[config.mk]
export PLATFORM = ihp-sg13g2
export DESIGN_NAME = instr_fetch_unit
export DESIGN_NICKNAME = d
export VERILOG_FILES = /design/src/rtl/instr_fetch_unit.sv
export SDC_FILE = /design/constraint.sdc
export NUM_CORES = 1
export LEC_CHECK = 0
export ABC_AREA = 1
export BUFFER_PORTS_ARGS = -buffer_cell sg13g2_buf_2
export CAP_MARGIN = 20
export CORE_MARGIN = 30
export CORE_UTILIZATION = 45
export DETAILED_ROUTE_END_ITERATION = 10
export GPL_TIMING_DRIVEN = 0
export PLACE_DENSITY = 0.74
export SYNTH_ARGS = -nofsm -noshare
export SYNTH_HDL_FRONTEND = slang
export SYNTH_SLANG_ARGS = --single-unit
[constraint.sdc]
create_clock -name clk -period 2.35 [get_ports clk]
set_input_delay 0.1175 -clock clk [delete_from_list [all_inputs] [get_ports clk]]
set_output_delay 0.1175 -clock clk [all_outputs]
set_load 0.05 [all_outputs]
[src/rtl/instr_fetch_unit.sv]
// -----------------------------------------------------------------------------
// instr_fetch_unit
//
// Fetch-side initiator for the word-addressed instruction memory of the RV32I
// core. It owns the program counter, issues at most one read per cycle to a
// memory with a one-cycle registered read, and presents {instr, pc} to decode
// through a valid/ready handshake. Execute-stage redirects (taken branches and
// jumps) squash whatever is currently presented and restart fetch at the
// target. Misaligned redirect targets, and fetches that run past the end of
// memory, park the unit in a sticky FAULT state until a legal redirect arrives.
//
// Parameters
//   RESET_PC   first PC fetched after reset
//   MEM_DEPTH  instruction memory size in 32-bit words; legal addr < MEM_DEPTH*4
//
// Ports
//   clk                  in   1   rising-edge clock
//   reset                in   1   asynchronous, active-high reset
//   instr_mem_req_o      out  1   read request to instruction memory
//   instr_mem_addr_o     out  32  byte address (memory uses [31:2]); 0 when idle
//   instr_mem_rd_data_i  in   32  read data, valid the cycle after a request,
//                                 held by the memory while no request is made
//   redirect_i           in   1   branch/jump taken; squashes presented instr
//   redirect_pc_i        in   32  redirect target byte address
//   if_valid_o           out  1   instruction/pc valid to decode
//   if_ready_i           in   1   decode accepts when valid && ready
//   if_instr_o           out  32  instruction presented to decode
//   if_pc_o              out  32  byte address of if_instr_o
//   fetch_fault_o        out  1   sticky fetch fault
//   fetch_count_o        out  32  number of accepted instructions (wraps)
// -----------------------------------------------------------------------------
module instr_fetch_unit #(
    parameter logic [31:0] RESET_PC  = 32'h0000_0000,
    parameter int unsigned MEM_DEPTH = 496
) (
    input  logic        clk,
    input  logic        reset,
    output logic        instr_mem_req_o,
    output logic [31:0] instr_mem_addr_o,
    input  logic [31:0] instr_mem_rd_data_i,
    input  logic        redirect_i,
    input  logic [31:0] redirect_pc_i,
    output logic        if_valid_o,
    input  logic        if_ready_i,
    output logic [31:0] if_instr_o,
    output logic [31:0] if_pc_o,
    output logic        fetch_fault_o,
    output logic [31:0] fetch_count_o
);

    // First byte address past the end of instruction memory.
    localparam logic [31:0] MEM_LIMIT = 32'(MEM_DEPTH * 4);

    typedef enum logic [1:0] {
        BOOT  = 2'd0,
        RUN   = 2'd1,
        FAULT = 2'd2
    } state_t;

    state_t      state_q, state_d;
    logic [31:0] pc_q, pc_d;
    logic [31:0] inflight_pc_q, inflight_pc_d;
    logic        pending_q, pending_d;
    logic [31:0] count_q;

    logic        redirect_legal;
    logic        pc_in_range;
    logic        fire;
    logic        valid;
    logic        accept;
    logic        req;
    logic [31:0] addr;

    // Qualifiers used by the next-state logic. Range compares are unsigned,
    // so a wrapped PC near 2^32 is correctly seen as out of range.
    always_comb begin
        redirect_legal = (redirect_pc_i[1:0] == 2'b00) && (redirect_pc_i < MEM_LIMIT);
        pc_in_range    = (pc_q < MEM_LIMIT);
        // A new read may only be issued when the slot it will land in is
        // free, either because nothing is pending or because decode is taking
        // the pending item this very cycle.
        fire           = !pending_q || if_ready_i;
        // A redirect squashes the presented instruction in the same cycle, so
        // any handshake that coincides with it is not a real acceptance.
        valid          = pending_q && !redirect_i && (state_q != BOOT);
        accept         = valid && if_ready_i;
    end

    // State register: FSM state, fetch PC, PC of the word in flight and the
    // flag saying the memory output holds an instruction not yet accepted.
    always_ff @(posedge clk or posedge reset) begin
        if (reset) begin
            state_q       <= BOOT;
            pc_q          <= RESET_PC;
            inflight_pc_q <= 32'h0;
            pending_q     <= 1'b0;
        end else begin
            state_q       <= state_d;
            pc_q          <= pc_d;
            inflight_pc_q <= inflight_pc_d;
            pending_q     <= pending_d;
        end
    end

    // Next-state and memory request logic. Everything holds by default, which
    // is exactly the stall behaviour: with no request the memory keeps its
    // read data, so the presented instr/pc stay stable without extra storage.
    always_comb begin
        state_d       = state_q;
        pc_d          = pc_q;
        inflight_pc_d = inflight_pc_q;
        pending_d     = pending_q;
        req           = 1'b0;
        addr          = 32'h0;

        unique case (state_q)
            BOOT: begin
                // One idle cycle after reset release before the first read.
                state_d = RUN;
            end

            RUN: begin
                if (redirect_i) begin
                    if (redirect_legal) begin
                        req           = 1'b1;
                        addr          = redirect_pc_i;
                        pending_d     = 1'b1;
                        inflight_pc_d = redirect_pc_i;
                        pc_d          = redirect_pc_i + 32'd4;
                    end else begin
                        pending_d = 1'b0;
                        state_d   = FAULT;
                    end
                end else if (fire) begin
                    if (pc_in_range) begin
                        req           = 1'b1;
                        addr          = pc_q;
                        pending_d     = 1'b1;
                        inflight_pc_d = pc_q;
                        pc_d          = pc_q + 32'd4;
                    end else begin
                        // fire implies the pending item (if any) is being
                        // accepted now, so the slot empties as we fault.
                        pending_d = 1'b0;
                        state_d   = FAULT;
                    end
                end
            end

            FAULT: begin
                if (redirect_i) begin
                    if (redirect_legal) begin
                        req           = 1'b1;
                        addr          = redirect_pc_i;
                        pending_d     = 1'b1;
                        inflight_pc_d = redirect_pc_i;
                        pc_d          = redirect_pc_i + 32'd4;
                        state_d       = RUN;
                    end else begin
                        pending_d = 1'b0;
                    end
                end else if (accept) begin
                    // A leftover instruction is still delivered while faulted.
                    pending_d = 1'b0;
                end
            end

            default: begin
                state_d = BOOT;
            end
        endcase
    end

    // Accepted-instruction counter, wrapping naturally at 2^32.
    always_ff @(posedge clk or posedge reset) begin
        if (reset) begin
            count_q <= 32'h0;
        end else if (accept) begin
            count_q <= count_q + 32'd1;
        end
    end

    // Output drive.
    always_comb begin
        instr_mem_req_o  = req;
        instr_mem_addr_o = addr;
        if_valid_o       = valid;
        if_instr_o       = instr_mem_rd_data_i;
        if_pc_o          = inflight_pc_q;
        fetch_fault_o    = (state_q == FAULT);
        fetch_count_o    = count_q;
    end

endmodule
After elaboration in Yosys (flattened, before gate mapping) --
Cells that the tools add are included.
Operators by class: add/subtract/negate cells 3, multiply operators 0, divide/modulo/power cells 0, $lt $le $gt $ge 2, equal/unequal tests 9, shift operators 0, mux-type cells 36, bitwise gates (word level) 0, reductions and logical operators 14
Operators with widths (number):
- 32-bit two-way mux | 15
- 32-bit case mux with 2 select lines | 3
- 32-bit by 3-bit adder with 32-bit output, second input constant | 2
- 32-bit by 11-bit less-than comparator with 1-bit output, second input constant | 2
- 32-bit by 1-bit adder with 32-bit output, second input constant | 1
- 2-bit two-way mux | 6
- 3-bit inequality test, second input constant | 4
- 1-bit two-way mux | 9
- 2-bit case mux with 3 select lines | 1
- 5-bit AND reduction | 1
- 1-bit logical AND | 4
- 2-bit logical NOT | 2
- 1-bit case mux with 2 select lines | 2
- 4-bit AND reduction | 1
- 2-bit nonzero test | 2
- 3-bit by 2-bit inequality test with 1-bit output, second input constant | 1
- 3-bit AND reduction | 1
- 2-bit by 1-bit == test with 1-bit output, second input constant | 1
- 2-bit == test, second input constant | 1
- 1-bit logical NOT | 2
- 2-bit by 1-bit inequality test with 1-bit output, second input constant | 1
- 2-bit inequality test, second input constant | 1
- 1-bit logical OR | 1
Storage, ports and cells: register bits after elaboration 99, bits in latches 0, bits in writable memories 0, bits in read-only memories 0, input port bits 68, output and inout port bits 131, logic and storage cells 69, memories 0

Longest topological paths before layout --
Gate-level depths: netlist of run 1.
word-level depth 7, mapped depth 12, mapped depth without buffers 12

Least setup slack after synthesis of run 1 --
No wires, ideal clock.
path type register -> register, start reg pc_q[17], end reg inflight_pc_q[4] (netlist: if_pc_o[4]), library setup time 0.123 ns, data arrival time 1.472 ns, data required time 2.227 ns, setup slack 0.755 ns, stages on the path, launching flop included 8, buffers on the path 1, clock period less this slack 1.595 ns, path through dfrbpq_1 -> nor4_1 -> nand4_1 -> nor3_2 -> nand3b_1 -> buf_1 -> o21ai_1 -> a21o_1
Between the ends: cells in the longest elaborated chain, start to end 3
Ends and longest elaborated chain:
- start: declaration | line 61 | logic [31:0] pc_q, pc_d;
- start signal: assignment | line 99 | pc_q <= pc_d;
- 32-bit by 11-bit less-than comparator with 1-bit output | line 78 | pc_in_range = (pc_q < MEM_LIMIT);
- 3-bit inequality test (no line)
- 4-bit AND reduction (no line)
- end signal: assignment | line 100 | inflight_pc_q <= inflight_pc_d;
- end: declaration | line 62 | logic [31:0] inflight_pc_q, inflight_pc_d;
No other way between the ends. A chain may end at the register's enable or synchronous reset.

Final worst setup path of run 1 --
start reg pc_q[17], end out instr_mem_addr_o[4]
Between the ends: cells in the longest elaborated chain, start to end 5
Ends and longest elaborated chain:
- 32-bit by 11-bit less-than comparator with 1-bit output | line 78
- 32-bit two-way mux | line 135 | if (pc_in_range) begin
- 32-bit two-way mux | line 134 | end else if (fire) begin
- 32-bit two-way mux | line 123 | if (redirect_i) begin
- 32-bit case mux with 2 select lines | line 116 | unique case (state_q)
- end: declaration | line 39 | output logic [31:0] instr_mem_addr_o,
No other way between the ends.

==> results of run 1 <==
==> worst max-delay path by stage <==
| stage | start | endpoint | cells after the start |
|---|---|---|---|
| CTS | pc_q[17] | instr_mem_addr_o[4] | 8 |
| detailed placement | redirect_pc_i[21] | if_pc_o[10] | 13 |
| global placement | reset | pc_q[4] | 2 |
| global route | pc_q[17] | instr_mem_addr_o[5] | 8 |
| floorplan | reset | fetch_count_o[0] | 1 |
| finish | pc_q[17] | instr_mem_addr_o[4] | 8 |
==> cells by family (layout without fill, tap and decap cells) <==
logic type,count (synthesis),count (layout),share of synthesized area [%]
flops,99,99,53.3
simple gates,228,228,22.3
buf+inv,133,338,10.1
xor+xnor,34,34,5.42
compound gates,83,83,8.76
other cells,1,21,0.0797
==> final cells by class <==
class / instances / area [sq um]
tie: 21 / 152
clock buffer: 17 / 749
inverter: 70 / 412
sequential: 99 / 4850
buffer: 63 / 512
fill: 1064 / 8200
timing repair buffer: 175 / 1530
multi-input combinational: 345 / 3320
clock inverter: 13 / 70.8
==> critical path, delay by kind of cell, from the launching register on <==
kind,cells,cell delay [ns]
AOI/OAI and AO/OA,1,0.18
DFF,1,0.22
and+or+nand+nor,4,0.69
buffers and inverters,3,0.50
==> sequential cells by signal, indices dropped and copies added, names as in the netlist <==
name and count:
fetch_count_o 32, if_pc_o 32, pc_q 32, state_q 2, pending_q 1
==> through the flow <==
stage / setup slack (ns) / instance area, sq um / utilization (%) / cells
2_1_floorplan: 0.320 / 9250 / - / 598
3_3_place_gp: -0.323 / 10600 / 53.3 / 743
3_5_place_dp: 0.399 / 10800 / 54.4 / 773
4_1_cts: 0.354 / 11600 / 58.6 / 803
5_1_grt: 0.183 / 11600 / 58.6 / 803
6_report: 0.366 / 11600 / 58.6 / 803
==> placed cells by master (no fill, tap or decap), drive strengths merged <==
cell type | netlist | final
a21o | 6 | 6
a21oi | 24 | 24
a22oi | 10 | 10
and2 | 4 | 4
buf | 63 | 255
dfrbpq | 99 | 99
inv | 70 | 83
nand2 | 66 | 66
nand2b | 7 | 7
nand3 | 31 | 31
nand3b | 1 | 1
nand4 | 11 | 11
nor2 | 45 | 45
nor2b | 33 | 33
nor3 | 17 | 17
nor4 | 12 | 12
o21ai | 43 | 43
or2 | 1 | 1
tielo | 1 | 21
xnor2 | 25 | 25
xor2 | 9 | 9
==> routing by layer <==
metal   track usage (%)  vias up  wire, um
Metal2             19.4     2058     12800
Metal1                -     2329         -
Metal3             11.6      110     10200
Metal5                0        -        48
Metal4           0.0846        4       501
==> power breakdown <==
group | internal (mW) | switching, mW | total, mW
clock | 1.03 | 0.510 | 1.55
sequential | 2.35 | 0.0374 | 2.38
combinational | 0.198 | 0.470 | 0.668
==> results_tabular.tex, run 1 <==
\begin{tabular}{lr}
\hline
Metric & Value \\
\hline
\multicolumn{2}{l}{\textbf{Clocking}} \\
\quad CTS H-tree lvls & 4 \\
\quad TritonCTS clock tree & built \\
\quad Later-pin clock latency in the skew report & 0.29 ns \\
\quad Post-CTS repair timing setup buffer count & 0 \\
\quad Root buf cell & buf\_8 \\
\quad Total clock sinks & 99 \\
\quad CTS Buffer Depth & 2 \\
\quad \# resized after CTS & 0 \\
\quad Clock buffers created by TritonCTS & 17 \\
\quad Hold-fix buffers at CTS & 0 \\
\quad Clock transition at the registers of the reported paths & 0.03 ns \\
\multicolumn{2}{l}{\textbf{Worst setup path}} \\
\quad Critical R2R Launch & pc\_q[17] \\
\quad Max stage delay on crit path & 0.22 ns \\
\quad Critical-path cell with the highest stage delay & dfrbpq\_1 \\
\quad Setup slack, reg-to-reg & 0.53 ns \\
\quad Crit path kind & reg -> out \\
\quad Endpoint of the lowest-slack register-to-register path & if\_pc\_o[10] \\
\quad CP cell instances & nor4\_1 -> nand4\_1 -> nor3\_2 -> nand3b\_1 -> buf\_1 -> buf\_1 -> o21ai\_1 -> buf\_2 \\
\quad Cell with the most instances on the worst path & buf\_1 \\
\quad Required time reported for the critical path endpoint & 2.23 ns \\
\quad Highest fanout seen on the critical path & 8 \\
\quad Data arrival at the endpoint of the critical path & 1.87 ns \\
\quad Kind of end point of the critical path & output pin \\
\quad Setup crit start kind & flip-flop \\
\quad Register-to-Register Path Depth & 10 \\
\multicolumn{2}{l}{\textbf{STA}} \\
\quad FMAX & 0.504 GHz \\
\quad Worst Hold Margin & 0.0979 ns \\
\quad Final hold violations & 0 \\
\quad Clk\_skew & 0.00266 ns \\
\quad Post-route clock period utilization & 84.4\% \\
\quad Worst slew margin & 86.2\% \\
\quad Post-route minimum period & 1.98 ns \\
\quad Number of setup violations in the final report & 0 \\
\quad Slew at the pin closest to its max-slew limit & 0.345 ns \\
\quad Setup repair after global routing missed its margin & false \\
\quad Number of max-fanout violations in the final report & 1 \\
\quad Number of pins with negative max-slew slack in the final report & 0 \\
\quad Setup TNS Final & 0 ns \\
\multicolumn{2}{l}{\textbf{Drt}} \\
\quad Iteration count of the initial detailed-routing pass & 4 \\
\quad Vias post-DR & 4501 \\
\quad Remaining antenna violation count & 0 \\
\quad Number of remaining DRC errors & 0 \\
\quad DRC marker count from the first detailed-route iteration & 201 \\
\quad Wire length reported by the detailed router & 23600 um \\
\quad Ratio of routed vias to standard cells & 5.61 \\
\quad Mean routed wirelength per cell & 29.4 um \\
\multicolumn{2}{l}{\textbf{Global route}} \\
\quad Global-route wire length before repair & 34800 um \\
\quad Remaining Overflow, GRT & 0 \\
\quad Antenna violations before repair & 0 \\
\quad Total global-route track usage & 7.56\% \\
\quad Pin count of the biggest net entering global routing & 17 \\
\quad Vias in the first global route & 4647 \\
\multicolumn{2}{l}{\textbf{Floorplanning}} \\
\quad Total I/O pin count & 199 \\
\quad Inserted tap cell count & 0 \\
\quad Cell row count & 37 \\
\quad Initial standard-cell utilization of the core & 46.0\% \\
\quad Die Y & 202 um \\
\quad Area enclosed by the die boundary & 40900 sq um \\
\quad Placeable core area & 19800 sq um \\
\quad Width of the chip & 202 um \\
\multicolumn{2}{l}{\textbf{Place}} \\
\quad Placer Congestion & 0.650 \\
\quad Input/output buffers & 145 \\
\quad Post-detail-place hpwl & 19800 um \\
\multicolumn{2}{l}{\textbf{Outcome}} \\
\quad Result of the run & complete, but fails checks \\
\quad Failing checks & max-fanout violations \\
\multicolumn{2}{l}{\textbf{Logic synthesis}} \\
\quad Distinct cell type count after synthesis & 33 \\
\quad Gate Count Post-Synth & 578 \\
\quad Most frequently used cell type in the post-synthesis netlist & dfrbpq\_1 \\
\quad Ys Warns & 1 \\
\quad Most common library cells after synthesis & dfrbpq\_1 (99), inv\_1 (63), nand2\_1 (61) \\
\quad Top-area cell type share of the netlist area & 53.3\% \\
\quad Largest area contributor in the netlist & dfrbpq\_1 \\
\quad Leading cell types by total area after synthesis & dfrbpq\_1 (53\%), nand2\_1 (4.9\%), buf\_1 (4.4\%), o21ai\_1 (4.3\%), xnor2\_1 (4.0\%) \\
\quad Cell area after technology mapping & 9100 sq um \\
\quad Most frequently used flop master after synthesis & dfrbpq\_1 \\
\quad Seq cells post-synth & 99 \\
\quad Post-Syn Area per Cell & 15.8 sq um \\
\quad Fraction of the yosys area taken by sequential cells & 53.3\% \\
\multicolumn{2}{l}{\textbf{Cells and area}} \\
\quad Final \#Nets & 860 \\
\quad Share of cells above drive strength 1 & 25.2\% \\
\quad Count of inserted antenna diode cells & 0 \\
\quad Area grow syn2layout & 27.4\% \\
\multicolumn{2}{l}{\textbf{Power and ir drop}} \\
\quad Leakage Power & 585 nW \\
\quad Peak supply drop & 4640 uV \\
\quad Power density relative to cell area & 396 nW/um\^{}2 \\
\quad Total chip power & 4.60 mW \\
\multicolumn{2}{l}{\textbf{Hold path}} \\
\quad Worst hold-check path type & in -> reg \\
\quad Cell count of the worst hold path & 3 \\
\quad Sink of the worst hold path & if\_pc\_o[8] \\
\quad Hold path startpoint & redirect\_pc\_i[8] \\
\multicolumn{2}{l}{\textbf{Flow run}} \\
\quad Max cap viols & 0 \\
\hline
\end{tabular}
No activity file was read; power rests on OpenSTA's default activity.
==> run 2, diff against run 1 <==
Settings changed: PLACE_DENSITY 0.74 to 0.77.
Clock period 2.35 ns to 1.8 ns, I/O delays scaled along.
==> run 2 against run 1 <==
The run still ends with max-fanout violations unresolved. Register-to-register slack worse by 0.41 ns. Clock skew up 0.0021 ns. Clock power up 31%. Sequential cell count unchanged. Largest power group unchanged.
==> results_tabular.tex, run 2 (synthesis gave the netlist of run 1 again) <==
\begin{tabular}{lr}
\hline
Metric & Value \\
\hline
\multicolumn{2}{l}{\textbf{Global route}} \\
\quad Vias in the first global route & 4694 (was 4647) \\
\quad Busiest layer in global routing & Metal2 (unchanged) \\
\quad Metal3 GRT Util & 11.8\% (was 11.6\%) \\
\quad Metal4 track demand over resource in global routing & 0.0212\% (was 0.0846\%) \\
\quad Metal2 Resource Use GR & 19.6\% (was 19.4\%) \\
\quad Remaining Overflow, GRT & 0 (unchanged) \\
\quad Global-route wire length before repair & 35400 um (was 34800 um) \\
\quad Antenna violations before repair & 0 (unchanged) \\
\quad Pin count of the biggest net entering global routing & 17 (unchanged) \\
\quad Total global-route track usage & 7.65\% (was 7.56\%) \\
\multicolumn{2}{l}{\textbf{Power and ir drop}} \\
\quad Clock network power share & 33.3\% (was 33.6\%) \\
\quad Net switching power & 1.38 mW (was 1.02 mW) \\
\quad Peak supply drop & 12500 uV (was 4640 uV) \\
\quad Fraction of power spent switching nets & 22.6\% (was 22.1\%) \\
\quad Leakage Power & 576 nW (was 585 nW) \\
\quad Total chip power & 6.10 mW (was 4.60 mW) \\
\quad Proportion of power drawn by flip-flops and latches & 51.2\% (was 51.9\%) \\
\quad Power density relative to cell area & 513 nW/um\^{}2 (was 396 nW/um\^{}2) \\
\quad Internal Power & 4.73 mW (was 3.58 mW) \\
\quad Fraction of power consumed by combinational cells & 15.5\% (was 14.5\%) \\
\multicolumn{2}{l}{\textbf{STA}} \\
\quad Post-route minimum period & 1.74 ns \\
\quad Number of pins with negative max-slew slack in the final report & 0 (unchanged) \\
\quad Post-route clock period utilization & 96.6\% \\
\quad Final WS setup & 0.0612 ns (was 0.366 ns) \\
\quad Number of setup violations in the final report & 0 (unchanged) \\
\quad FMAX & 0.575 GHz \\
\quad Number of max-fanout violations in the final report & 1 (unchanged) \\
\quad Setup repair after global routing missed its margin & true (was false) \\
\quad Clk\_skew & 0.00473 ns (was 0.00266 ns) \\
\quad Slew at the pin closest to its max-slew limit & 0.343 ns (was 0.345 ns) \\
\quad Final hold violations & 0 (unchanged) \\
\quad Worst slew margin & 86.3\% (was 86.2\%) \\
\multicolumn{2}{l}{\textbf{Cells and area}} \\
\quad Final \#Nets & 875 (was 860) \\
\quad Count of inserted antenna diode cells & 0 (unchanged) \\
\quad Most frequent cells in the layout & buf\_2 (141), buf\_1 (96), dfrbpq\_1 (92) (was buf\_2 (149), dfrbpq\_1 (99), buf\_1 (85)) \\
\quad Utilization after layout & 60.1\% (was 58.6\%) \\
\quad Non-Filler Cell Area, Final & 11900 sq um (was 11600 sq um) \\
\quad Area grow syn2layout & 30.6\% (was 27.4\%) \\
\quad Fillcell total & 1048 (was 1064) \\
\quad Most common cell after layout, fill and taps aside & buf\_2 (unchanged) \\
\quad Share of cells above drive strength 1 & 27.4\% (was 25.2\%) \\
\multicolumn{2}{l}{\textbf{Drt}} \\
\quad Vias post-DR & 4560 (was 4501) \\
\quad Iteration count of the initial detailed-routing pass & 4 (unchanged) \\
\quad Number of remaining DRC errors & 0 (unchanged) \\
\quad Mean routed wirelength per cell & 29.4 um (about the same) \\
\quad Ratio of routed vias to standard cells & 5.57 (was 5.61) \\
\quad Remaining antenna violation count & 0 (unchanged) \\
\quad Wire length reported by the detailed router & 24100 um (was 23600 um) \\
\quad DRC marker count from the first detailed-route iteration & 171 (was 201) \\
\multicolumn{2}{l}{\textbf{Place}} \\
\quad Post-detail-place hpwl & 19800 um (about the same) \\
\quad Input/output buffers & 145 (unchanged) \\
\quad Dpl cell area & 10800 sq um (about the same) \\
\quad Placer Congestion & 0.641 (was 0.650) \\
\quad Minimum setup slack after placement & -0.0742 ns (was 0.399 ns) \\
\multicolumn{2}{l}{\textbf{Worst setup path}} \\
\quad Data arrival at the endpoint of the critical path & 1.65 ns (was 1.87 ns) \\
\quad Critical-path cell with the highest stage delay & dfrbpq\_2 (was dfrbpq\_1) \\
\quad Cell with the most instances on the worst path & buf\_1 (unchanged) \\
\quad Setup crit start kind & flip-flop (unchanged) \\
\quad Kind of end point of the critical path & output pin (unchanged) \\
\quad Max stage delay on crit path & 0.20 ns (was 0.22 ns) \\
\quad CP cell instances & nor4\_2 -> nand3\_1 -> nor3\_2 -> nand3b\_1 -> buf\_2 -> buf\_1 -> buf\_1 -> nor2\_1 -> buf\_4 (was nor4\_1 -> nand4\_1 -> nor3\_2 -> nand3b\_1 -> buf\_1 -> buf\_1 -> o21ai\_1 -> buf\_2) \\
\quad Crit path kind & reg -> out (unchanged) \\
\quad Buffer and inverter count on the worst path & 4 (was 3) \\
\quad Required time reported for the critical path endpoint & 1.71 ns (was 2.23 ns) \\
\quad Highest fanout seen on the critical path & 4 (was 8) \\
\quad Cell family contributing the most delay on the critical path & simple AND/OR/NAND/NOR gates (unchanged) \\
\multicolumn{2}{l}{\textbf{Clocking}} \\
\quad Total clock sinks & 99 (unchanged) \\
\quad TritonCTS clock tree & built (unchanged) \\
\quad Clock transition at the registers of the reported paths & 0.03 ns (about the same) \\
\quad CTS Buffer Depth & 2 (unchanged) \\
\quad Root buf cell & buf\_8 (unchanged) \\
\quad Clock buffers created by TritonCTS & 17 (unchanged) \\
\quad CTS H-tree lvls & 4 (unchanged) \\
\quad Later-pin clock latency in the skew report & 0.29 ns (about the same) \\
\quad Hold-fix buffers at CTS & 0 (unchanged) \\
\multicolumn{2}{l}{\textbf{Floorplanning}} \\
\quad Width of the chip & 202 um (unchanged) \\
\quad Inserted tap cell count & 0 (unchanged) \\
\quad Initial standard-cell utilization of the core & 46.0\% (unchanged) \\
\quad Cell row count & 37 (unchanged) \\
\quad Placeable core area & 19800 sq um (unchanged) \\
\quad Area enclosed by the die boundary & 40900 sq um (unchanged) \\
\quad Die Y & 202 um (unchanged) \\
\quad Total I/O pin count & 199 (unchanged) \\
\multicolumn{2}{l}{\textbf{Outcome}} \\
\quad Result of the run & complete, but fails checks (unchanged) \\
\quad Failing checks & max-fanout violations (unchanged) \\
\multicolumn{2}{l}{\textbf{Flow run}} \\
\quad Max cap viols & 0 (unchanged) \\
\multicolumn{2}{l}{\textbf{Hold path}} \\
\quad Worst hold-check path type & in -> reg (unchanged) \\
\hline
\end{tabular}
## run 2: worst min-delay path: stages
cell and delay [ns]:
buf_2 0.07, a22oi_1 0.08, a21oi_1 0.07
## run 2: through the flow
stage | TNS, ns | hold slack, ns | instances
after detailed placement | -0.628 | 0.266 | 772
final | 0 | 0.0486 | 818
after CTS | 0 | 0.0328 | 805
after global placement | 0 | 0.264 | 743
after global routing | -0.182 | 0.0320 | 818
after floorplan | 0 | 0.235 | 598
## run 2: layout make-up
class / instances / area, sq um / area share, %
plain buffers: 63 / 513 / 4.32
clock buffers: 17 / 749 / 6.30
clock inverters: 13 / 70.8 / 0.595
inverters: 70 / 415 / 3.49
multi-input cells: 345 / 3390 / 28.5
flip-flops and latches: 99 / 4860 / 40.9
tie cells: 21 / 152 / 1.28
repair buffers: 190 / 1740 / 14.6
## run 2: per-layer routing
metal | wire length [um] | up-vias | part of all wire [%]
Metal1 | - | 2356 | -
Metal2 | 13400 | 2114 | 56
Metal3 | 10200 | 86 | 42
Metal4 | 433 | 4 | 1.8
Metal5 | 52 | - | 0.22
## run 2: what timing repair did
item                                    4_1_cts  5_1_grt
pin swaps                                     3       12
gates resized for setup                      17       19
endpoints found under the setup margin       21       12
setup buffers                                 3       13
## run 2: power by group through the flow
stage	clock network (mW)	logic, mW	registers (mW)
2_1_floorplan	0	0.596	3.15
3_3_place_gp	0	0.803	3.14
3_5_place_dp	0	0.852	3.14
4_1_cts	2.06	0.879	3.12
5_1_grt	2.15	1.02	3.13
6_report	2.03	0.947	3.13
## run 2: path summary, 6_finish.rpt
path	start	to	slack [ns]	cells past startpoint
max in group asynchronous	reset	fetch_count_o[21]	0.82	6
hold / removal	redirect_pc_i[8]	if_pc_o[8]	0.05	3
hold reg to reg	if_pc_o[19]	if_pc_o[19]	0.27	1
min in group asynchronous	reset	pc_q[31]	0.23	3
setup reg to reg	pc_q[13]	pc_q[26]	0.12	12
setup / recovery	pc_q[13]	instr_mem_addr_o[0]	0.06	9
